Note: the PDK is modified. The flow below ran on ASAP7 with modified .lib files, in which the cells' delays, pin capacitances and power were randomly rescaled. The results are therefore not those of the original ASAP7. The other PDK files (.lef, .gds, wire RC) are unchanged.

===== src/rtl/memory_pkg.sv =====
// Shared types and constants for the MIPS memory (M) pipeline stage.
// Holds the access FSM state enum, the byte-lane mask and the timeout counter width.
// Package only: no ports, no logic.
package memory_pkg;

  typedef enum logic {
    ST_IDLE = 1'b0,
    ST_WAIT = 1'b1
  } mem_state_e;

  // Byte 0 (big-endian) is the most significant lane; shift right by lane index.
  localparam logic [3:0] LANE_MASK = 4'b1000;

  // The wait counter never exceeds ACK_TIMEOUT-1, so clog2(ACK_TIMEOUT) bits suffice.
  function automatic int cnt_width(input int ack_timeout);
    return (ack_timeout > 2) ? $clog2(ack_timeout) : 1;
  endfunction

  // X/M pipeline register contents.
  typedef struct packed {
    logic        valid;
    logic        dmwe;
    logic        rwe;
    logic        rdst;
    logic        rwd;
    logic        byte_op;
    logic        ld_unsigned;
    logic [31:0] pc;
    logic [31:0] insn;
    logic [31:0] alu_out;
    logic [31:0] rb;
  } xm_t;

  // M/W pipeline register contents.
  typedef struct packed {
    logic        valid;
    logic        rwe;
    logic [4:0]  dest;
    logic [31:0] pc;
    logic [31:0] insn;
    logic [31:0] data;
  } mw_t;

endpackage


===== src/rtl/memory_stage_if.sv =====
// Bundle of execute-stage inputs, data-memory handshake, hazard/bypass and writeback signals.
// Ports: slave = memory_stage side, master = environment (execute, memory, writeback) side.
// Pure wiring, no latency, no backpressure of its own.
interface memory_stage_if;
  // execute stage -> M
  logic        x_valid;
  logic        x_dmwe;
  logic        x_rwe;
  logic        x_rdst;
  logic        x_rwd;
  logic        x_dm_byte;
  logic        x_ld_unsigned;
  logic [31:0] x_pc;
  logic [31:0] x_insn;
  logic [31:0] x_alu_out;
  logic [31:0] x_rb;
  // hazard / bypass
  logic        m_stall;
  logic [31:0] mx_bypass;
  logic [4:0]  m_dest;
  logic        m_rwe;
  // data memory
  logic        dm_req;
  logic        dm_we;
  logic [31:0] dm_addr;
  logic [31:0] dm_wdata;
  logic [3:0]  dm_be;
  logic        dm_ack;
  logic [31:0] dm_rdata;
  // writeback
  logic        w_valid;
  logic        w_rwe;
  logic [4:0]  w_dest;
  logic [31:0] w_pc;
  logic [31:0] w_insn;
  logic [31:0] w_data;
  logic        m_bus_err;

  modport slave (
    input  x_valid, x_dmwe, x_rwe, x_rdst, x_rwd, x_dm_byte, x_ld_unsigned,
    input  x_pc, x_insn, x_alu_out, x_rb,
    input  dm_ack, dm_rdata,
    output m_stall, mx_bypass, m_dest, m_rwe,
    output dm_req, dm_we, dm_addr, dm_wdata, dm_be,
    output w_valid, w_rwe, w_dest, w_pc, w_insn, w_data, m_bus_err
  );

  modport master (
    output x_valid, x_dmwe, x_rwe, x_rdst, x_rwd, x_dm_byte, x_ld_unsigned,
    output x_pc, x_insn, x_alu_out, x_rb,
    output dm_ack, dm_rdata,
    input  m_stall, mx_bypass, m_dest, m_rwe,
    input  dm_req, dm_we, dm_addr, dm_wdata, dm_be,
    input  w_valid, w_rwe, w_dest, w_pc, w_insn, w_data, m_bus_err
  );
endinterface


===== src/rtl/memory_stage_load_align.sv =====
// Formats raw big-endian read data into the 32-bit load result (LW/LB/LBU).
// Latency: combinational. No backpressure.
// Ports: rdata_i (raw word), lane_i (addr[1:0]), byte_i (byte load), unsigned_i (zero-extend), data_o.
module load_align (
  input  logic [31:0] rdata_i,
  input  logic [1:0]  lane_i,
  input  logic        byte_i,
  input  logic        unsigned_i,
  output logic [31:0] data_o
);

  logic [7:0] sel;

  always_comb begin
    sel = 8'h00;
    case (lane_i)
      2'd0:    sel = rdata_i[31:24];
      2'd1:    sel = rdata_i[23:16];
      2'd2:    sel = rdata_i[15:8];
      default: sel = rdata_i[7:0];
    endcase
  end

  always_comb begin
    data_o = rdata_i;
    if (byte_i) begin
      data_o = unsigned_i ? {24'h0, sel} : {{24{sel[7]}}, sel};
    end
  end

endmodule


===== src/rtl/memory_stage.sv =====
// M pipeline stage: X/M register, data-memory handshake with ack timeout, load format, M/W register.
// Latency: one cycle X->W with zero-wait memory; +N cycles for an N-cycle ack, capped by ACK_TIMEOUT.
// Backpressure: m_stall holds upstream while a request waits for dm_ack; timeout abandons the access.
// Ports: clock, reset_n (async, active-low), bus (memory_stage_if.slave).
// Optional: MEMORY_ALIGN_CHECK_EN rejects misaligned word accesses with a bus error pulse.
module memory_stage
  import memory_pkg::*;
#(
  parameter int ACK_TIMEOUT = 16
) (
  input  logic           clock,
  input  logic           reset_n,
  memory_stage_if.slave  bus
);

  localparam int CW = cnt_width(ACK_TIMEOUT);
  // The counter is compared against its pre-increment value, so the access is
  // abandoned in request cycle ACK_TIMEOUT (counter reaching ACK_TIMEOUT-1).
  localparam logic [CW-1:0] CNT_LAST = CW'(ACK_TIMEOUT - 2);

  xm_t           m_q, m_d;
  mw_t           w_q, w_d;
  mem_state_e    state_q, state_d;
  logic [CW-1:0] cnt_q, cnt_d;

  logic        mem_op;
  logic        misalign;
  logic        dm_req;
  logic        timeout;
  logic        stall;
  logic        bus_err;
  logic [1:0]  lane;
  logic [31:0] ld_data;

  assign lane   = m_q.alu_out[1:0];
  assign mem_op = m_q.valid & (m_q.dmwe | m_q.rwd);

`ifdef MEMORY_ALIGN_CHECK_EN
  assign misalign = mem_op & ~m_q.byte_op & (lane != 2'b00);
`else
  assign misalign = 1'b0;
`endif

  // A rejected misaligned access never reaches memory.
  assign dm_req  = mem_op & ~misalign;
  // Ack in the final cycle wins over timeout.
  assign timeout = (state_q == ST_WAIT) & (cnt_q == CNT_LAST) & ~bus.dm_ack;

  // FSM state register
  always_ff @(posedge clock or negedge reset_n) begin
    if (!reset_n) begin
      state_q <= ST_IDLE;
      cnt_q   <= '0;
    end else begin
      state_q <= state_d;
      cnt_q   <= cnt_d;
    end
  end

  // FSM next state
  always_comb begin
    state_d = state_q;
    cnt_d   = cnt_q;
    case (state_q)
      ST_IDLE: begin
        if (dm_req && !bus.dm_ack) begin
          state_d = ST_WAIT;
          cnt_d   = '0;
        end
      end
      default: begin
        cnt_d = cnt_q + 1'b1;
        if (bus.dm_ack || timeout) state_d = ST_IDLE;
      end
    endcase
  end

  // FSM outputs
  always_comb begin
    stall   = dm_req & ~bus.dm_ack & ~timeout;
    bus_err = timeout | misalign;
  end

  load_align u_load_align (
    .rdata_i    (bus.dm_rdata),
    .lane_i     (lane),
    .byte_i     (m_q.byte_op),
    .unsigned_i (m_q.ld_unsigned),
    .data_o     (ld_data)
  );

  // Pipeline register next state: both registers hold together while stalled.
  always_comb begin
    m_d = m_q;
    w_d = w_q;
    if (!stall) begin
      m_d.valid       = bus.x_valid;
      m_d.dmwe        = bus.x_dmwe;
      m_d.rwe         = bus.x_rwe;
      m_d.rdst        = bus.x_rdst;
      m_d.rwd         = bus.x_rwd;
      m_d.byte_op     = bus.x_dm_byte;
      m_d.ld_unsigned = bus.x_ld_unsigned;
      m_d.pc          = bus.x_pc;
      m_d.insn        = bus.x_insn;
      m_d.alu_out     = bus.x_alu_out;
      m_d.rb          = bus.x_rb;

      w_d.valid = m_q.valid;
      // An abandoned or rejected access retires without writing the register file.
      w_d.rwe   = m_q.valid & m_q.rwe & ~bus_err;
      w_d.dest  = bus.m_dest;
      w_d.pc    = m_q.pc;
      w_d.insn  = m_q.insn;
      w_d.data  = m_q.rwd ? ld_data : m_q.alu_out;
    end
  end

  always_ff @(posedge clock or negedge reset_n) begin
    if (!reset_n) begin
      m_q <= '0;
      w_q <= '0;
    end else begin
      m_q <= m_d;
      w_q <= w_d;
    end
  end

  // Hazard / bypass
  assign bus.m_stall   = stall;
  assign bus.mx_bypass = m_q.alu_out;
  assign bus.m_dest    = m_q.rdst ? m_q.insn[15:11] : m_q.insn[20:16];
  assign bus.m_rwe     = m_q.valid & m_q.rwe;
  assign bus.m_bus_err = bus_err;

  // Memory request; everything is zeroed when no request is outstanding.
  assign bus.dm_req  = dm_req;
  assign bus.dm_we   = dm_req & m_q.dmwe;
  assign bus.dm_addr = dm_req ? {m_q.alu_out[31:2], 2'b00} : 32'h0;

  always_comb begin
    bus.dm_be    = 4'b0000;
    bus.dm_wdata = 32'h0;
    if (dm_req) begin
      bus.dm_be = 4'b1111;
      if (m_q.dmwe) begin
        if (m_q.byte_op) begin
          bus.dm_be    = LANE_MASK >> lane;
          bus.dm_wdata = {4{m_q.rb[7:0]}};
        end else begin
          bus.dm_wdata = m_q.rb;
        end
      end
    end
  end

  // Writeback
  assign bus.w_valid = w_q.valid;
  assign bus.w_rwe   = w_q.rwe;
  assign bus.w_dest  = w_q.dest;
  assign bus.w_pc    = w_q.pc;
  assign bus.w_insn  = w_q.insn;
  assign bus.w_data  = w_q.data;

endmodule


===== src/flat_wrapper.sv =====
// flat-port wrapper written by rule: the top's interface ports become plain ports
module memory_stage_flat import memory_pkg::*;
#(
  parameter int ACK_TIMEOUT = 16
)
  (clock, reset_n, bus_x_valid, bus_x_dmwe, bus_x_rwe, bus_x_rdst, bus_x_rwd, bus_x_dm_byte, bus_x_ld_unsigned, bus_x_pc, bus_x_insn, bus_x_alu_out, bus_x_rb, bus_dm_ack, bus_dm_rdata, bus_m_stall, bus_mx_bypass, bus_m_dest, bus_m_rwe, bus_dm_req, bus_dm_we, bus_dm_addr, bus_dm_wdata, bus_dm_be, bus_w_valid, bus_w_rwe, bus_w_dest, bus_w_pc, bus_w_insn, bus_w_data, bus_m_bus_err);
  memory_stage_if bus_i ();
  input  logic clock;
  input  logic reset_n;
  input wire logic [$bits(bus_i.x_valid)-1:0] bus_x_valid;
  input wire logic [$bits(bus_i.x_dmwe)-1:0] bus_x_dmwe;
  input wire logic [$bits(bus_i.x_rwe)-1:0] bus_x_rwe;
  input wire logic [$bits(bus_i.x_rdst)-1:0] bus_x_rdst;
  input wire logic [$bits(bus_i.x_rwd)-1:0] bus_x_rwd;
  input wire logic [$bits(bus_i.x_dm_byte)-1:0] bus_x_dm_byte;
  input wire logic [$bits(bus_i.x_ld_unsigned)-1:0] bus_x_ld_unsigned;
  input wire logic [$bits(bus_i.x_pc)-1:0] bus_x_pc;
  input wire logic [$bits(bus_i.x_insn)-1:0] bus_x_insn;
  input wire logic [$bits(bus_i.x_alu_out)-1:0] bus_x_alu_out;
  input wire logic [$bits(bus_i.x_rb)-1:0] bus_x_rb;
  input wire logic [$bits(bus_i.dm_ack)-1:0] bus_dm_ack;
  input wire logic [$bits(bus_i.dm_rdata)-1:0] bus_dm_rdata;
  output wire logic [$bits(bus_i.m_stall)-1:0] bus_m_stall;
  output wire logic [$bits(bus_i.mx_bypass)-1:0] bus_mx_bypass;
  output wire logic [$bits(bus_i.m_dest)-1:0] bus_m_dest;
  output wire logic [$bits(bus_i.m_rwe)-1:0] bus_m_rwe;
  output wire logic [$bits(bus_i.dm_req)-1:0] bus_dm_req;
  output wire logic [$bits(bus_i.dm_we)-1:0] bus_dm_we;
  output wire logic [$bits(bus_i.dm_addr)-1:0] bus_dm_addr;
  output wire logic [$bits(bus_i.dm_wdata)-1:0] bus_dm_wdata;
  output wire logic [$bits(bus_i.dm_be)-1:0] bus_dm_be;
  output wire logic [$bits(bus_i.w_valid)-1:0] bus_w_valid;
  output wire logic [$bits(bus_i.w_rwe)-1:0] bus_w_rwe;
  output wire logic [$bits(bus_i.w_dest)-1:0] bus_w_dest;
  output wire logic [$bits(bus_i.w_pc)-1:0] bus_w_pc;
  output wire logic [$bits(bus_i.w_insn)-1:0] bus_w_insn;
  output wire logic [$bits(bus_i.w_data)-1:0] bus_w_data;
  output wire logic [$bits(bus_i.m_bus_err)-1:0] bus_m_bus_err;
  assign bus_i.x_valid = bus_x_valid;
  assign bus_i.x_dmwe = bus_x_dmwe;
  assign bus_i.x_rwe = bus_x_rwe;
  assign bus_i.x_rdst = bus_x_rdst;
  assign bus_i.x_rwd = bus_x_rwd;
  assign bus_i.x_dm_byte = bus_x_dm_byte;
  assign bus_i.x_ld_unsigned = bus_x_ld_unsigned;
  assign bus_i.x_pc = bus_x_pc;
  assign bus_i.x_insn = bus_x_insn;
  assign bus_i.x_alu_out = bus_x_alu_out;
  assign bus_i.x_rb = bus_x_rb;
  assign bus_i.dm_ack = bus_dm_ack;
  assign bus_i.dm_rdata = bus_dm_rdata;
  assign bus_m_stall = bus_i.m_stall;
  assign bus_mx_bypass = bus_i.mx_bypass;
  assign bus_m_dest = bus_i.m_dest;
  assign bus_m_rwe = bus_i.m_rwe;
  assign bus_dm_req = bus_i.dm_req;
  assign bus_dm_we = bus_i.dm_we;
  assign bus_dm_addr = bus_i.dm_addr;
  assign bus_dm_wdata = bus_i.dm_wdata;
  assign bus_dm_be = bus_i.dm_be;
  assign bus_w_valid = bus_i.w_valid;
  assign bus_w_rwe = bus_i.w_rwe;
  assign bus_w_dest = bus_i.w_dest;
  assign bus_w_pc = bus_i.w_pc;
  assign bus_w_insn = bus_i.w_insn;
  assign bus_w_data = bus_i.w_data;
  assign bus_m_bus_err = bus_i.m_bus_err;
  memory_stage #(.ACK_TIMEOUT(ACK_TIMEOUT)) u_core (.clock(clock), .reset_n(reset_n), .bus(bus_i));
endmodule

===== config.mk =====
export PLATFORM = asap7
export DESIGN_NAME = memory_stage_flat
export DESIGN_NICKNAME = d
export VERILOG_FILES = /design/src/rtl/memory_pkg.sv /design/src/rtl/memory_stage_if.sv /design/src/rtl/memory_stage_load_align.sv /design/src/rtl/memory_stage.sv /design/src/flat_wrapper.sv
export SDC_FILE = /design/constraint.sdc
export NUM_CORES = 1
export LEC_CHECK = 0
export BC_NLDM_LIB_FILES = /design/modified/asap7sc7p5t_AO_RVT_FF_nldm_211120.lib /design/modified/asap7sc7p5t_INVBUF_RVT_FF_nldm_220122.lib /design/modified/asap7sc7p5t_OA_RVT_FF_nldm_211120.lib /design/modified/asap7sc7p5t_SIMPLE_RVT_FF_nldm_211120.lib /design/modified/asap7sc7p5t_SEQ_RVT_FF_nldm_220123.lib
export BUFFER_PORTS_ARGS = -buffer_cell BUFx2_ASAP7_75t_R
export CORE_MARGIN = 3
export CORE_UTILIZATION = 58
export CORNER = BC
export CTS_CLUSTER_SIZE = 28
export DETAILED_ROUTE_END_ITERATION = 16
export PLACE_DENSITY_LB_ADDON = 0.2
export SETUP_SLACK_MARGIN = 10.0
export SYNTH_ARGS = -nofsm -noshare
export SYNTH_HDL_FRONTEND = slang
export SYNTH_SLANG_ARGS = --single-unit
export TNS_END_PERCENT = 100

===== constraint.sdc =====
# times in ps, capacitances in fF
create_clock -name clock -period 380 [get_ports clock]
set_input_delay 19 -clock clock [delete_from_list [all_inputs] [get_ports clock]]
set_output_delay 19 -clock clock [all_outputs]
set_load 0.5 [all_outputs]

===== asap7_excerpts/config.mk =====
# Some lines of asap7/config.mk
# A value set with ?= is a default, which the design's own settings replace.
export DONT_USE_CELLS          = *x1p*_ASAP7* *xp*_ASAP7*
export DONT_USE_CELLS          += SDF* ICG*
export MIN_ROUTING_LAYER       ?= M2
export MIN_CLK_ROUTING_LAYER   ?= M4
export MAX_ROUTING_LAYER       ?= M7

===== asap7_excerpts/tech.lef =====
# Some lines of asap7/lef/asap7_tech_1x_201209.lef
LAYER M2
  TYPE ROUTING ;
  DIRECTION HORIZONTAL ;
  WIDTH 0.018 ;
  PITCH 0.045 0.036 ;
END M2
LAYER M3
  TYPE ROUTING ;
  DIRECTION VERTICAL ;
  PITCH 0.036 ;
  WIDTH 0.018 ;
END M3
LAYER M4
  TYPE ROUTING ;
  DIRECTION HORIZONTAL ;
  PITCH 0.048 ;
  WIDTH 0.024 ;
END M4
LAYER M5
  TYPE ROUTING ;
  DIRECTION VERTICAL ;
  PITCH 0.048 ;
  WIDTH 0.024 ;
END M5
LAYER M6
  TYPE ROUTING ;
  DIRECTION HORIZONTAL ;
  PITCH 0.064 ;
  WIDTH 0.032 ;
END M6
LAYER M7
  TYPE ROUTING ;
  DIRECTION VERTICAL ;
  PITCH 0.064 ;
  WIDTH 0.032 ;
  TYPE ROUTING ;
  DIRECTION VERTICAL ;
END M7
# Some lines of asap7/lef/asap7sc7p5t_28_R_1x_220121a.lef
SITE asap7sc7p5t
  CLASS CORE ;
  SIZE 0.054 BY 0.270 ;
END asap7sc7p5t

===== asap7_excerpts/setRC.tcl =====
# Some lines of asap7/setRC.tcl
# Resistance in kohm and capacitance in fF, per um of wire. Final timing uses extracted values instead.
set_layer_rc -layer M2 -resistance 4.62311E-02 -capacitance 1.84542E-01
set_layer_rc -layer M3 -resistance 3.63251E-02 -capacitance 1.53955E-01
set_layer_rc -layer M4 -resistance 2.03083E-02 -capacitance 1.89434E-01
set_layer_rc -layer M5 -resistance 1.93005E-02 -capacitance 1.71593E-01
set_layer_rc -layer M6 -resistance 1.18619E-02 -capacitance 1.76146E-01
set_layer_rc -layer M7 -resistance 1.25311E-02 -capacitance 1.47030E-01
set_wire_rc -signal -resistance 3.23151E-02 -capacitance 1.73323E-01
set_wire_rc -clock -resistance 5.13971E-02 -capacitance 1.44549E-01

===== asap7_excerpts/modified/cells.lib =====
/* modified .lib: these are not the original PDK's values */
/* Excerpt of the modified library that the flow read. It holds, for a selection of cell families,
   the type with the most total area after synthesis (run 1). It also covers part of the worst setup
   path after synthesis (run 1). Delay tables are given for some arcs of that path, cut to the rows
   and columns near its slews and loads. Where several tables fit an arc's edges, the slowest sets
   its delay; tables that set no delay on this path are left out. Further tables are examples, with
   their first few index points only. All files have the units and conditions of the first. Other
   cells, attributes and tables are omitted. */
/* /design/modified/asap7sc7p5t_AO_RVT_FF_nldm_211120.lib (modified) */
library (asap7sc7p5t_AO_RVT_FF_nldm_211120) {
  delay_model : table_lookup;
  capacitive_load_unit (1,ff);
  leakage_power_unit : "1pW";
  time_unit : "1ps";
  voltage_unit : "1V";
  input_threshold_pct_fall : 50;
  input_threshold_pct_rise : 50;
  nom_voltage : 0.77;
  output_threshold_pct_fall : 50;
  output_threshold_pct_rise : 50;
  slew_lower_threshold_pct_fall : 10;
  slew_lower_threshold_pct_rise : 10;
  slew_upper_threshold_pct_fall : 90;
  slew_upper_threshold_pct_rise : 90;
  lu_table_template (delay_template_7x7_x1) {
    variable_1 : input_net_transition;
    variable_2 : total_output_net_capacitance;
  }
  power_lut_template (power_template_7x7_x1) {
    variable_1 : input_transition_time;
    variable_2 : total_output_net_capacitance;
  }
  cell (AO21x1_ASAP7_75t_R) {
    area : 0.08748;
    leakage_power () {
      value : 54.13;
    }
    pin (Y) {
      direction : output;
      function : "(A1 * A2) + (B)";
      max_capacitance : 46.08;
      internal_power () {
        related_pin : "B";
        when : "(!A1 * !A2)";
        rise_power (power_template_7x7_x1) {
          index_1 ("5, 10");
          index_2 ("0.72, 1.44");
          values ( \
            "0.0847028, 0.0886876", \
            "0.0806358, 0.0839147" \
          );
        }
      }
    }
    pin (A1) {
      direction : input;
      capacitance : 0.533207;
    }
    pin (A2) {
      direction : input;
      capacitance : 0.545389;
    }
    pin (B) {
      direction : input;
      capacitance : 0.545638;
    }
  }
  cell (AOI211x1_ASAP7_75t_R) {
    area : 0.17496;
    pin (Y) {
      direction : output;
      function : "(!A1 * !B * !C) + (!A2 * !B * !C)";
      max_capacitance : 46.08;
      timing () {
        related_pin : "B";
        timing_sense : negative_unate;
        timing_type : combinational;
        when : "(!A1 * A2 * !C)";
        cell_rise (delay_template_7x7_x1) {
          index_1 ("5, 10, 20");
          index_2 ("2.88, 5.76, 11.52");
          values ( \
            "10.937, 17.6919, 31.1662", \
            "11.6688, 18.4348, 31.9237", \
            "13.121, 19.9135, 33.3633" \
          );
        }
      }
    }
    pin (A1) {
      direction : input;
      capacitance : 0.787562;
    }
    pin (A2) {
      direction : input;
      capacitance : 0.85742;
    }
    pin (B) {
      direction : input;
      capacitance : 0.838563;
    }
    pin (C) {
      direction : input;
      capacitance : 0.911325;
    }
  }
  cell (AOI221x1_ASAP7_75t_R) {
    area : 0.20412;
    pin (Y) {
      direction : output;
      function : "(!A1 * !B1 * !C) + (!A1 * !B2 * !C) + (!A2 * !B1 * !C) + (!A2 * !B2 * !C)";
      max_capacitance : 46.08;
      timing () {
        related_pin : "B1";
        timing_sense : negative_unate;
        timing_type : combinational;
        when : "(A1 * !A2 * B2 * !C)";
        cell_fall (delay_template_7x7_x1) {
          index_1 ("5, 10, 20, 40");
          index_2 ("0.72, 1.44");
          values ( \
            "6.35599, 8.23366", \
            "7.18462, 9.1264", \
            "8.92707, 10.9484", \
            "11.4104, 13.9321" \
          );
        }
      }
    }
    pin (A1) {
      direction : input;
      capacitance : 0.83907;
    }
    pin (A2) {
      direction : input;
      capacitance : 0.79955;
    }
    pin (B1) {
      direction : input;
      capacitance : 0.84113;
    }
    pin (B2) {
      direction : input;
      capacitance : 0.80599;
    }
    pin (C) {
      direction : input;
      capacitance : 0.819873;
    }
  }
}
/* /design/modified/asap7sc7p5t_INVBUF_RVT_FF_nldm_220122.lib (modified) */
library (asap7sc7p5t_INVBUF_RVT_FF_nldm_211120) {
  lu_table_template (delay_template_7x7_x1) {
    variable_1 : input_net_transition;
    variable_2 : total_output_net_capacitance;
  }
  cell (BUFx2_ASAP7_75t_R) {
    area : 0.0729;
    leakage_power () {
      value : 44.3591;
    }
    pin (Y) {
      direction : output;
      function : "A";
      max_capacitance : 92.16;
      timing () {
        related_pin : "A";
        timing_sense : positive_unate;
        timing_type : combinational;
        cell_fall (delay_template_7x7_x1) {
          index_1 ("5, 10");
          index_2 ("5.76, 11.52");
          values ( \
            "12.4294, 16.8723", \
            "13.46, 17.9016" \
          );
        }
      }
    }
    pin (A) {
      direction : input;
      capacitance : 0.617435;
    }
  }
  cell (INVx1_ASAP7_75t_R) {
    area : 0.04374;
    leakage_power () {
      value : 16.3081;
    }
    pin (Y) {
      direction : output;
      function : "!A";
      max_capacitance : 46.08;
    }
    pin (A) {
      direction : input;
      capacitance : 0.587996;
    }
  }
  cell (INVx3_ASAP7_75t_R) {
    area : 0.0729;
    pin (Y) {
      direction : output;
      function : "!A";
      max_capacitance : 92.16;
      timing () {
        related_pin : "A";
        timing_sense : negative_unate;
        timing_type : combinational;
        cell_fall (delay_template_7x7_x1) {
          index_1 ("10, 20, 40");
          index_2 ("2.88, 5.76");
          values ( \
            "5.50252, 7.6491", \
            "7.00148, 9.83399", \
            "8.82011, 12.6334" \
          );
        }
      }
    }
    pin (A) {
      direction : input;
      capacitance : 1.68513;
    }
  }
}
/* /design/modified/asap7sc7p5t_OA_RVT_FF_nldm_211120.lib (modified) */
library (asap7sc7p5t_OA_RVT_FF_nldm_211120) {
  lu_table_template (delay_template_7x7_x1) {
    variable_1 : input_net_transition;
    variable_2 : total_output_net_capacitance;
  }
  cell (OA21x2_ASAP7_75t_R) {
    area : 0.10206;
    leakage_power () {
      value : 55.6447;
    }
    pin (Y) {
      direction : output;
      function : "(A1 * B) + (A2 * B)";
      max_capacitance : 92.16;
      timing () {
        related_pin : "A1";
        timing_sense : positive_unate;
        timing_type : combinational;
        cell_rise (delay_template_7x7_x1) {
          index_1 ("5, 10, 20");
          index_2 ("1.44, 2.88, 5.76");
          values ( \
            "10.2571, 11.9166, 14.7594", \
            "11.2155, 12.8755, 15.716", \
            "13.053, 14.6959, 17.5306" \
          );
        }
      }
    }
    pin (A1) {
      direction : input;
      capacitance : 0.575072;
    }
    pin (A2) {
      direction : input;
      capacitance : 0.603096;
    }
    pin (B) {
      direction : input;
      capacitance : 0.591779;
    }
  }
}
/* /design/modified/asap7sc7p5t_SIMPLE_RVT_FF_nldm_211120.lib (modified) */
library (asap7sc7p5t_SIMPLE_RVT_FF_nldm_250407) {
  lu_table_template (delay_template_7x7) {
    variable_1 : input_net_transition;
    variable_2 : total_output_net_capacitance;
  }
  power_lut_template (power_template_7x7) {
    variable_1 : input_transition_time;
    variable_2 : total_output_net_capacitance;
  }
  cell (AND3x1_ASAP7_75t_R) {
    area : 0.08748;
    cell_leakage_power : 28.3722;
    leakage_power () {
      value : 28.3722;
    }
    pin (Y) {
      direction : output;
      function : "(A * B * C)";
      max_capacitance : 46.08;
      timing () {
        related_pin : "A";
        timing_sense : positive_unate;
        timing_type : combinational;
        cell_rise (delay_template_7x7) {
          index_1 ("5, 10");
          index_2 ("0.72, 1.44, 2.88");
          values ( \
            "9.94133, 11.557, 14.316", \
            "10.7339, 12.3406, 15.0953" \
          );
        }
      }
    }
    pin (A) {
      direction : input;
      capacitance : 0.607589;
    }
    pin (B) {
      direction : input;
      capacitance : 0.569576;
    }
    pin (C) {
      direction : input;
      capacitance : 0.600238;
    }
  }
  cell (NAND2x1_ASAP7_75t_R) {
    area : 0.08748;
    cell_leakage_power : 48.195;
    leakage_power () {
      value : 48.195;
    }
    pin (Y) {
      direction : output;
      function : "(!A) + (!B)";
      max_capacitance : 46.08;
    }
    pin (A) {
      direction : input;
      capacitance : 0.927923;
    }
    pin (B) {
      direction : input;
      capacitance : 0.929273;
    }
  }
  cell (NAND2x2_ASAP7_75t_R) {
    area : 0.1458;
    pin (Y) {
      direction : output;
      function : "(!A) + (!B)";
      max_capacitance : 92.16;
      timing () {
        related_pin : "A";
        timing_sense : negative_unate;
        timing_type : combinational;
        cell_rise (delay_template_7x7) {
          index_1 ("5, 10, 20");
          index_2 ("5.76, 11.52, 23.04");
          values ( \
            "8.04542, 12.5886, 21.6096", \
            "9.03874, 13.5958, 22.6283", \
            "11.0725, 15.6438, 24.6938" \
          );
        }
      }
    }
    pin (A) {
      direction : input;
      capacitance : 1.80522;
    }
    pin (B) {
      direction : input;
      capacitance : 1.91071;
    }
  }
  cell (NOR2x1_ASAP7_75t_R) {
    area : 0.08748;
    cell_leakage_power : 19.7253;
    leakage_power () {
      value : 19.7253;
    }
    pin (Y) {
      direction : output;
      function : "(!A * !B)";
      max_capacitance : 46.08;
      timing () {
        related_pin : "A";
        timing_sense : negative_unate;
        timing_type : combinational;
        cell_rise (delay_template_7x7) {
          index_1 ("5, 10");
          index_2 ("0.72, 1.44");
          values ( \
            "4.32459, 5.52863", \
            "5.10138, 6.34385" \
          );
        }
      }
      internal_power () {
        related_pin : "B";
        rise_power (power_template_7x7) {
          index_1 ("5, 10, 20");
          index_2 ("0.72, 1.44");
          values ( \
            "0.372977, 0.381597", \
            "0.363394, 0.370542", \
            "0.3617, 0.365327" \
          );
        }
      }
    }
    pin (A) {
      direction : input;
      capacitance : 1.24196;
    }
    pin (B) {
      direction : input;
      capacitance : 1.25878;
    }
  }
  cell (OR3x1_ASAP7_75t_R) {
    area : 0.08748;
    cell_leakage_power : 40.0437;
    leakage_power () {
      value : 40.0437;
    }
    pin (Y) {
      direction : output;
      function : "(A) + (B) + (C)";
      max_capacitance : 46.08;
    }
    pin (A) {
      direction : input;
      capacitance : 0.77136;
    }
    pin (B) {
      direction : input;
      capacitance : 0.723561;
    }
    pin (C) {
      direction : input;
      capacitance : 0.762596;
    }
  }
  cell (OR5x1_ASAP7_75t_R) {
    area : 0.11664;
    pin (Y) {
      direction : output;
      function : "(A) + (B) + (C) + (D) + (E)";
      max_capacitance : 46.08;
      timing () {
        related_pin : "C";
        timing_sense : positive_unate;
        timing_type : combinational;
        cell_fall (delay_template_7x7) {
          index_1 ("5, 10");
          index_2 ("0.72, 1.44");
          values ( \
            "22.0033, 24.3566", \
            "22.7028, 25.0547" \
          );
        }
      }
    }
    pin (A) {
      direction : input;
      capacitance : 0.669461;
    }
    pin (B) {
      direction : input;
      capacitance : 0.616524;
    }
    pin (C) {
      direction : input;
      capacitance : 0.614159;
    }
    pin (D) {
      direction : input;
      capacitance : 0.614638;
    }
    pin (E) {
      direction : input;
      capacitance : 0.662746;
    }
  }
  cell (TIEHIx1_ASAP7_75t_R) {
    area : 0.04374;
    cell_leakage_power : 0.33729;
    leakage_power () {
      value : 0.33729;
    }
    pin (H) {
      direction : output;
      function : "1";
    }
  }
  cell (XNOR2x2_ASAP7_75t_R) {
    area : 0.16038;
    cell_leakage_power : 74.0952;
    leakage_power () {
      value : 74.0952;
    }
    pin (Y) {
      direction : output;
      function : "(A * B) + (!A * !B)";
      max_capacitance : 92.16;
      timing () {
        related_pin : "A";
        timing_sense : non_unate;
        timing_type : combinational;
        cell_rise (delay_template_7x7) {
          index_1 ("5, 10");
          index_2 ("1.44, 2.88");
          values ( \
            "14.9294, 16.5619", \
            "15.7613, 17.3977" \
          );
        }
      }
    }
    pin (A) {
      direction : input;
      capacitance : 1.17964;
    }
    pin (B) {
      direction : input;
      capacitance : 1.10563;
    }
  }
}
/* /design/modified/asap7sc7p5t_SEQ_RVT_FF_nldm_220123.lib (modified) */
library (asap7sc7p5t_SEQ_RVT_FF_nldm_220123) {
  lu_table_template (delay_template_7x7) {
    variable_1 : input_net_transition;
    variable_2 : total_output_net_capacitance;
  }
  power_lut_template (passive_power_template_7x1) {
    variable_1 : input_transition_time;
  }
  cell (DFFASRHQNx1_ASAP7_75t_R) {
    area : 0.37908;
    leakage_power () {
      value : 66.7348;
    }
    pin (QN) {
      direction : output;
      function : "IQN";
      max_capacitance : 46.08;
      timing () {
        related_pin : "CLK";
        timing_sense : non_unate;
        timing_type : rising_edge;
        cell_rise (delay_template_7x7) {
          index_1 ("5, 10, 20");
          index_2 ("2.88, 5.76");
          values ( \
            "35.1921, 42.5474", \
            "36.3534, 43.7071", \
            "38.4112, 45.7673" \
          );
        }
      }
    }
    pin (CLK) {
      direction : input;
      capacitance : 0.447805;
      internal_power () {
        when : "(!D * !RESETN * !SETN * !QN)";
        rise_power (passive_power_template_7x1) {
          index_1 ("5, 10");
          values ( \
            "0.36795, 0.362626" \
          );
        }
      }
    }
    pin (D) {
      direction : input;
      capacitance : 0.554852;
    }
    pin (RESETN) {
      direction : input;
      capacitance : 0.714589;
    }
    pin (SETN) {
      direction : input;
      capacitance : 1.03637;
    }
    ff (IQN,IQNN) {
      clear : "!SETN";
      clocked_on : "CLK";
      next_state : "!D";
      preset : "!RESETN";
    }
  }
}

The following results are with the modified .lib, not the original.
# After elaboration in Yosys (flattened, before gate mapping)
# Cells that the tools add are included.
# op_classes
addsub,1
n_eq_ne,3
n_shift,1
n_mux,17
n_bitwise,11
n_reduce_logical,5
# ops
operator,n
32-bit 2-to-1 mux,7
8-bit one-hot mux with 3 select lines,1
4-bit 2-to-1 mux,5
1-bit AND,8
5-bit 2-to-1 mux,1
"4-bit by 1-bit adder with 4-bit output, second input constant",1
"4-bit equality test, second input constant",1
"4-bit by 2-bit right shift with 4-bit output, first input constant",1
1-bit 2-to-1 mux,3
"2-bit by 1-bit equality test with 1-bit output, second input constant",1
"2-bit equality test, second input constant",1
2-bit zero test,1
1-bit inverter,2
2-bit nonzero test,1
1-bit logical AND,1
1-bit zero test,1
1-bit logical OR,1
1-bit OR,1
# word_totals
ff_bits,243
inputBits,170
out_inout_bits,213
wordCells,57

# Longest topological paths before layout
# Gate-level depths: netlist (run 1).
# logic_depth
depth_word,6
ltp_mapped,9

# Cells and area by module
# Synthesis (run 1) repeated with hierarchy kept, for this count alone.
# unflattened
cells_unflattened,1305
area_unflattened_um2,179.013
# modules_own_cells
module,n_inst,cells_each,area_per_inst_um2,seq_area_each_um2
memory_stage,1,1232,171.782,92.116
load_align,1,73,7.232,0.000

# Worst setup path after synthesis (run 1)
# No wires, ideal clock.
# synth_path
path_type,flip-flop to flip-flop
from,register u_core.cnt_q[0]
to,"register u_core.w_q, in the netlist u_core.bus.w_data[11]"
setup_ps,4.9
arrival_time_ps,140.4
path_slack_ps,234.8
stages_incl_launch_ff,9
n_path_buf,2
path_cell_list,DFFASRHQNx1 INVx1 OR5x1 BUFx2 NAND2x2 INVx3 AOI211x1 BUFx3 AOI221x1
# synth_between
elab_chain_len,5
# synth_rtl
element,line_no,rtl
"start, declared",memory_stage.sv:24,"logic [CW-1:0] cnt_q, cnt_d;"
"start signal, assigned",memory_stage.sv:56,cnt_q <= cnt_d;
4-bit equality test,memory_stage.sv:47,assign timeout = (state_q == ST_WAIT) & (cnt_q == CNT_LAST) & ~bus.dm_ack;
1-bit AND (2 in a row),memory_stage.sv:47,
1-bit inverter,memory_stage.sv:80,stall = dm_req & ~bus.dm_ack & ~timeout;
1-bit AND,memory_stage.sv:80,
"end signal, assigned",memory_stage.sv:125,w_q <= w_d;
"end, declared",memory_stage.sv:22,"mw_t w_q, w_d;"
# Every way passes these cells.
# A chain may end at the register's enable or synchronous reset.

# Final worst setup path (run 1)
# layout_path
from,register u_core.m_q[130] in the netlist's numbering
to,"register u_core.w_q, in the netlist u_core.bus.w_data[20]"
# layout_between
elab_chain_len,4
word_cells_on_any_way,5
# layout_rtl
element,line_no,rtl
"start, declared",memory_stage.sv:21,"xm_t m_q, m_d;"
"start signal, assigned",memory_stage.sv:124,m_q <= m_d;
1-bit OR,memory_stage.sv:36,assign mem_op = m_q.valid & (m_q.dmwe | m_q.rwd);
1-bit AND,memory_stage.sv:36,
1-bit AND (2 in a row),memory_stage.sv:80,
# Several ways; a longest one is shown, not always the timed one.

# Cells and area after synthesis (run 1), for the excerpt's cell types
# synth_cell_usage
cell_type,n,total_area_um2
DFFASRHQNx1,243,92.116
AO21x1,162,14.172
NOR2x1,115,10.060
NAND2x1,102,8.923
BUFx2,108,7.873
OA21x2,77,7.859
INVx1,155,6.780
AND3x1,68,5.949
AOI221x1,24,4.899
OR3x1,10,0.875
AOI211x1,2,0.350
XNOR2x2,2,0.321
NAND2x2,1,0.146
OR5x1,1,0.117
INVx3,1,0.073
TIEHIx1,1,0.044
other types (16),96,10.323
all cells,1168,170.878

# Cell delays on the worst setup path before layout (run 1)
# No wires, ideal clock.
# synth_path_start
path_type,flip-flop to flip-flop
launch_clk_at_ps,0.0
# synth_path_arcs
cell_type,pins,edge_in_out,input_slew_ps,output_load_fF,cell_delay_ps
DFFASRHQNx1,CLK->QN,rise->rise,0.0,4.80,38.9
INVx1,A->Y,rise->fall,29.2,1.02,8.2
OR5x1,C->Y,fall->fall,10.0,0.62,22.4
BUFx2,A->Y,fall->fall,8.1,5.84,13.1
NAND2x2,A->Y,fall->rise,11.2,6.62,10.0
INVx3,A->Y,rise->fall,14.9,5.63,8.6
AOI211x1,B->Y,fall->rise,10.8,4.79,16.3
BUFx3,A->Y,rise->rise,29.6,8.28,15.7
AOI221x1,B1->Y,rise->fall,12.8,0.55,7.2
# synth_path_end
arrival_time_ps,140.4
required_time_ps,375.1
path_slack_ps,234.8

The following results are with the modified .lib, not the original.
==> run metrics, run 1 <==
number of sinks on the clock net about 240; setup repair after global routing missed its margin no; terminus of the critical flop-to-flop path u_core.bus.w_data[20]$_DFFE_PN0N_; routed wire length between 6000 and 7000 um; placed standard-cell area roughly 200 um^2; Core ar. 287 um^2; Multi-input gate area about 64 um^2; largest fanout on the critical path 133; Detail Route Antenna Nets 0; final setup violation count 15; number of global-route vias before repair 14100; worst-case hold slack between 2 and 2.5 ps; transition time of the tightest slew-check pin 298 ps; Area Growth Syn to Fin 46.6%; global-route usage over all layers 12.5%; Seq cells post-synth ~240; Tcrit/Tclk final 101%; CTS Buffer Depth 3; pin count of the biggest net entering global routing approximately 150; overall die width approximately 23 um; highest achievable clock rate between 2000 and 3000 MHz; average detailed-routed wire length per instance between 2 and 3 um; Total Nets Final roughly 2400; Avg Inst Size Synth approximately 0.15 um^2; Yosys warning total 1; unique cell type count in the Yosys netlist 32; violated checks negative setup slack; cell type with the highest occurrence count on the critical path BUFx6f; critical path start-end classification reg2reg; vias after detailed routing about 17000; M4 wire len 1200 um; IR drop worst, VDD 4200 uV; count of routing violations after the opening detailed-route iteration between 500 and 600; number of core rows 62; Hold Crit Class in2reg; end point of the most critical hold path u_core.m_q[118]$_DFFE_PN0N_; CTS tree built; vertical die dimension roughly 23 um; Pre-Repair DR Iteration Count 4; maximum single-stage delay on the critical path just over 30 ps; setup clock skew after layout 3.30 ps; starting density of the core between 50 and 60%; run status finished with violations; H-tree depth 1; critical path required time about 410 ps; total leakage power roughly 56 nW; slowest cell on the critical path BUFx6f; number of antenna cells inserted 0; detailed-routed wire length on M3 3120 um; power after layout between 2 and 3 mW; M2 routed wirelength after detailed routing approximately 1700 um; type of destination of the critical path register; Overflow after GRT 0; footprint of the flip-flops and latches roughly 92 um^2; residual DRC count 0; final hold violations 0; worst max-slew margin expressed relative to the limit about 6.9%; first-pass GRT wire length approximately 8400 um; fraction of final layout cells with drive strength greater than 1 approximately 48%; Reg2Reg Setup Slack -5 ps; cell types occupying the most area after synthesis DFFASRHQNx1, AO21x1, NOR2x1, NAND2x1, BUFx2; later-pin clock latency in the skew report around 46 ps; critical path arrival around 420 ps; power density over cell area slightly above 10000 nW/um^2; count of cells along the worst hold path 5; max-capacitance violation count 0; chain of cells forming the critical path BUFx3 > AO21x1 > INVx2 > AND2x4 > NAND2x2 > BUFx6f > BUFx6f > AND3x1 > AOI221x1; depth of the worst register-to-register path 9; number of buffers and inverters on the critical path 4; leading cell type in the layout, fill and taps excluded BUFx2; RePlAce Congestion about 0.58; final standard cell area without fillers ~250 um^2; kind of launch point of the worst setup path register; Clock Pin Slew Worst Setup and Hold Paths approximately 8.9 ps; post-detailed-placement half-perimeter wirelength between 3000 and 4000 um; IO Port Bufs between 300 and 400; beginning of the worst register-to-register path u_core.m_q[130]$_DFFE_PN0N_; Slew Viols, Final 0; Cell Area, Synth 171 um^2; placement-stage worst setup slack approximately 96 ps; fraction of the core area covered by cells at the end of the flow between 80 and 90%; Final Worst Setup Slack -4.76 ps; number of instances in the synthesized netlist 1168; min cycle time layout between 300 and 400 ps; share of Yosys cell area claimed by the top area cell type a little over half; # IOs ~380; die footprint between 500 and 600 um^2; origin of the worst min-delay path bus_x_pc[22]; category of cells accounting for the largest share of critical-path delay buffers and inverters; leading cell types in the layout, fill and taps excluded BUFx2, DFFASRHQNx1, TIEHIx1; Clk Tree Root Cell BUFx4; sequential-to-total area share from yosys stat a little over half; TritonCTS buffer count 25; Filler Cell Count a little over 900; via-per-instance ratio ~7.0; Yosys top cell by area DFFASRHQNx1
## area by class of cell
| cell class | count | area share (%) |
|---|---|---|
| inverter | 157 | 2.76 |
| tap | 124 | 1.44 |
| clock buffer | 37 | 2.42 |
| tie | 245 | 4.28 |
| clock inverter | 6 | 0.128 |
| multi-input combinational | 655 | 25.4 |
| sequential | 243 | 36.8 |
| timing repair buffer | 912 | 26.8 |
## how the worst max path moves through the flow
| stage | from | end | slack [ps] | cells after the start |
|---|---|---|---|---|
| after floorplan | u_core.cnt_q[0]$_DFFE_PN0P_ | u_core.bus.w_data[11]$_DFFE_PN0N_ | 235 | 8 |
| after global placement | u_core.m_q[130]$_DFFE_PN0N_ | u_core.bus.w_data[21]$_DFFE_PN0N_ | 107 | 9 |
| after detailed placement | u_core.m_q[130]$_DFFE_PN0N_ | u_core.bus.w_data[19]$_DFFE_PN0N_ | 96 | 9 |
| after CTS | u_core.m_q[130]$_DFFE_PN0N_ | u_core.bus.mx_bypass[20]$_DFFE_PN0N_ | 94 | 9 |
| after global routing | u_core.m_q[130]$_DFFE_PN0N_ | u_core.bus.w_data[16]$_DFFE_PN0N_ | 63 | 9 |
| final | u_core.m_q[130]$_DFFE_PN0N_ | u_core.bus.w_data[20]$_DFFE_PN0N_ | -5 | 9 |
## per-layer routing
metal | track usage, % | share of wire, %
M2 | 23.7 | 26
M3 | 24.9 | 48
M4 | 7.16 | 18
M5 | 5.89 | 8.1
M6 | 0 | 0.015
M7 | 0 | 0
## cell families (layout without fill, tap and decap cells)
| logic type | count (synthesis) | count (layout) | synth area share, % |
|---|---|---|---|
| simple gates | 339 | 339 | 17.5 |
| compound gates | 314 | 314 | 19.6 |
| buf+inv | 268 | 1112 | 8.81 |
| flops | 243 | 243 | 53.9 |
| other cells | 2 | 245 | 0.0512 |
| xor+xnor | 2 | 2 | 0.188 |
## sequential cells by signal (all words and copies together), names as in the netlist
| register | count |
|---|---|
| u_core.state_q | 1 |
| u_core.bus.w_insn | 32 |
| u_core.bus.w_rwe | 1 |
| u_core.bus.w_dest | 5 |
| u_core.bus.w_data | 32 |
| u_core.bus.w_valid | 1 |
| u_core.bus.w_pc | 32 |
| u_core.bus.mx_bypass | 32 |
| u_core.m_q | 103 |
| u_core.cnt_q | 4 |
## worst min-delay path: cells and delay by family
kind	cells	cell delay [ps]
AOI/OAI and AO/OA	1	8
buffers and inverters	4	29
## stage by stage
| step | cells | setup TNS [ps] |
|---|---|---|
| 6_report | 2379 | -29.8 |
| 5_1_grt | 2379 | 0 |
| 4_1_cts | 2230 | 0 |
| 3_5_place_dp | 1814 | 0 |
| 3_3_place_gp | 1813 | 0 |
| 2_1_floorplan | 1411 | 0 |
## timing repair
item / in CTS / in global routing
gates resized for setup: 0 / 0
hold endpoints to repair: 210 / 68
setup buffers: 0 / 0
hold buffers: 373 / 149
## cell usage after synthesis, drive strengths merged
cell       count
TIEHI          1
OA21          77
DFFASRHQN    243
AO33           7
AOI21         25
BUF          111
OR5            1
AND4           1
AO32           1
OR2            2
OR4            1
NAND2        103
NOR2         115
AND3          68
OA211          3
XNOR2          2
AOI221        24
INV          157
AOI22          7
AO21         162
TIELO          1
AOI211         2
AND2          38
AO22           3
OAI22          1
OAI21          2
OR3           10
## report_power, final
group | internal (mW) | switching (mW) | total [mW]
Combinational | 0.333 | 0.433 | 0.766
Sequential | 1.10 | 0.113 | 1.21
Clock | 0.234 | 0.329 | 0.562
Note: power is estimated with default switching activity, not from simulation.
==> run 2: changes to the inputs <==
--- a/config.mk
+++ b/config.mk
@@ -16,5 +16,7 @@
 export SETUP_SLACK_MARGIN = 10.0
 export SYNTH_ARGS = -nofsm -noshare
 export SYNTH_HDL_FRONTEND = slang
+export SYNTH_HIERARCHICAL = 1
+export SYNTH_MINIMUM_KEEP_SIZE = 0
 export SYNTH_SLANG_ARGS = --single-unit
 export TNS_END_PERCENT = 100
The following results are with the modified .lib, not the original.
==> run metrics, run 2 <==
pin count of the biggest net entering global routing 188 (+29%); number of instances in the synthesized netlist 1305 (+12%); worst-case hold slack 1.07 ps (-1.08 ps); Slew Viols, Final 0 (unchanged); cell with the most instances after synthesis DFFASRHQNx1; most common library cells after synthesis DFFASRHQNx1, INVx1, AO21x1; starting density of the core 59.2% (-0.42 points); CTS tree built; Clk Tree Root Cell BUFx4; RePlAce Congestion 0.571 (-2.2%); number of global-route vias before repair 15100 (+6.5%); CTS Buffer Depth 3 (unchanged); detailed-routed wire length on M3 3130 um (+0.45%); first-pass GRT wire length 8860 um (+4.9%); TritonCTS buffer count 26 (+4.0%); count of routing violations after the opening detailed-route iteration 633 (+25%); highest achievable clock rate 3120 MHz (+20%); residual DRC count 0 (unchanged); fraction of synthesis flops using an asynchronous set or reset pin 100% (unchanged); vias after detailed routing 17300 (+3.5%); fraction of final layout cells with drive strength greater than 1 49.2% (+1.2 points); cell types occupying the most area after synthesis DFFASRHQNx1, AO21x1, AND3x1, OA21x2, INVx1; share of Yosys cell area claimed by the top area cell type 51.5% (-2.4 points); max-capacitance violation count 0 (unchanged); Core ar. 302 um^2 (+5.5%); critical path start-end classification reg2out; vertical die dimension 23.6 um (+1.7%); switching power of the nets 0.858 mW (-2.0%); die footprint 555 um^2 (+3.5%); later-pin clock latency in the skew report 48 ps (+3 ps); number of antenna cells inserted 0 (unchanged); M4 wire len 1200 um (+0.17%); Setup TNS Final 0 ps (+29.8 ps); cell count after placement 1937 (+6.8%); clock share of power 22.0% (about the same); largest fanout on the critical path 123 (-7.5%); H-tree depth 1 (unchanged); global-route usage over all layers 12.5% (about the same); post-CTS resize count 0 (unchanged); switching share of power 32.8% (-1.6 points); IO Port Bufs 380 (unchanged); Area Growth Syn to Fin 41.6%; critical path arrival 302 ps (-115 ps); final cell count without fillers 2457 (+3.3%); Gate power share 32.9% (+2.8 points); min cycle time layout 321 ps (-63.9 ps); portion of total power attributed to sequential cells 45.1% (-2.7 points); leading cell types in the layout, fill and taps excluded BUFx2, INVx1, DFFASRHQNx1, TIEHIx1, AO21x1; Avg Inst Size Synth 0.137 um^2 (-6.2%); transition time of the tightest slew-check pin 283 ps (-14.6 ps); critical path required time 361 ps (-51 ps); Total Nets Final 2481 (+3.0%); Top FF cell, synth DFFASRHQNx1; kind of launch point of the worst setup path register; Filler Cell Count 1088 (+20%); final setup violation count 0 (-15); final hold violations 0 (unchanged); routed wire length 6550 um (+0.57%); Clock Pin Slew Worst Setup and Hold Paths 8 ps (about the same); Detail Route Antenna Nets 0 (unchanged); # IOs 383 (unchanged); worst max-slew margin expressed relative to the limit 11.5% (+4.6 points); setup clock skew after layout 4.60 ps (+1.30 ps); via-per-instance ratio 7.04 (+0.25%); Overflow after GRT 0 (unchanged); register name with the most flops u_core/m_q; setup repair after global routing missed its margin no; Seq cells post-synth 243 (unchanged); number of core rows 64 (+3.2%); Cell Area, Synth 179 um^2 (+4.8%); IR drop worst, VDD 3280 uV (-22%); power after layout 2.62 mW (+2.8%); type of destination of the critical path output port; number of sinks on the clock net 243 (unchanged); run status completed; flip-flop count of the largest register, all copies and words added 103 (unchanged); leading cell type in the layout, fill and taps excluded BUFx2; overall die width 23.6 um (+1.7%); Yosys warning total 34 (+33); Pre-Repair DR Iteration Count 4 (unchanged); post-detailed-placement half-perimeter wirelength 3840 um (-0.56%); average detailed-routed wire length per instance 2.66 um (-2.6%); Tcrit/Tclk final 84.4% (-17 points); sequential-to-total area share from yosys stat 51.5% (-2.4 points); Yosys top cell by area DFFASRHQNx1; M2 routed wirelength after detailed routing 1680 um (+0.72%); internal power 1.76 mW (+5.4%); power density over cell area 10300 nW/um^2 (+1.7%); top layer reached by signal wires M7; number of setup buffers added after CTS 0 (unchanged); Hold Crit Class in2reg; total leakage power 56.9 nW (+2.0%); unique cell type count in the Yosys netlist 31 (-3.1%)
run 2: cell count changes after synthesis, sizes merged, moves of 33 or more:
cell and delta:
NOR2 -110, NAND2 -93, INV +89, AO21 +81
AND3 +73, AND2 +53, AO221 +33, OA21 +33
run 2: power groups by stage:
stage | combinational [mW] | sequential, mW | clock (mW)
finish | 0.860 | 1.18 | 0.577
global route | 0.901 | 1.18 | 0.597
CTS | 0.815 | 1.17 | 0.563
detailed placement | 0.724 | 1.18 | 0
global placement | 0.716 | 1.18 | 0
floorplan | 0.521 | 1.18 | 0
run 2: kinds of logic after synthesis:
| logic type | share of synthesized area [%] |
|---|---|
| buffers and inverters | 12.0 |
| AND/OR/NAND/NOR | 12.5 |
| AO/OA/AOI/OAI | 23.8 |
| XOR/XNOR | 0.179 |
| flip-flops | 51.5 |
| other | 0.0489 |
run 2: critical path, stage by stage, from the launching register on:
cell,delay (ps)
DFFASRHQNx1,44
OR5x2,59
BUFx6f,23
BUFx16f,20
NOR2x1,12
BUFx2,10
run 2: path summary, 6_finish.rpt:
check / slack, ps / cells past startpoint / endpoint / start
worst max-delay path: 59 / 5 / bus_m_bus_err / u_core/state_q$_DFF_PN0_
worst min-delay path: 1 / 5 / u_core/bus.mx_bypass[24]$_DFFE_PN0N_ / bus_x_alu_out[24]
worst max register to register: 65 / 6 / u_core/m_q[86]$_DFFE_PN0N_ / u_core/state_q$_DFF_PN0_
worst min register to register: 28 / 1 / u_core/bus.w_valid$_DFFE_PN0N_ / u_core/bus.w_valid$_DFFE_PN0N_
max in group asynchronous: 294 / 6 / u_core/cnt_q[0]$_DFFE_PN0P_ / reset_n
min in group asynchronous: 2 / 5 / u_core/bus.w_pc[18]$_DFFE_PN0N_ / reset_n
run 2: stage by stage:
step	worst slack [ps]	utilization (%)	cell area, um^2
floorplan	227	-	190
global placement	132	70.0	212
detailed placement	129	70.1	212
CTS	91.7	81.9	248
global route	73.1	83.8	253
finish	59.2	83.8	253
run 2: area by class of cell:
type	count	area, um^2	area share [%]
Timing Repair Buffer	867	64.1	25.3
Multi-Input combinational cell	682	65.2	25.7
Clock inverter	11	0.525	0.207
Clock buffer	35	6.11	2.41
Tap cell	128	3.73	1.47
Tie cell	245	10.7	4.23
Sequential cell	243	92.1	36.4
Inverter	246	10.8	4.28
run 2: per-layer routing:
| layer | vias up | global-route usage (%) |
|---|---|---|
| M7 | - | 0 |
| M6 | 2 | 0 |
| M5 | 2 | 5.60 |
| M4 | 345 | 6.28 |
| M3 | 2211 | 25.0 |
| M2 | 8751 | 24.4 |
| M1 | 5987 | - |
run 2: repair_timing:
action | in CTS | in global routing
endpoints found under the hold margin | 193 | 68
setup endpoints to repair | 0 | 0
hold buffers | 397 | 76
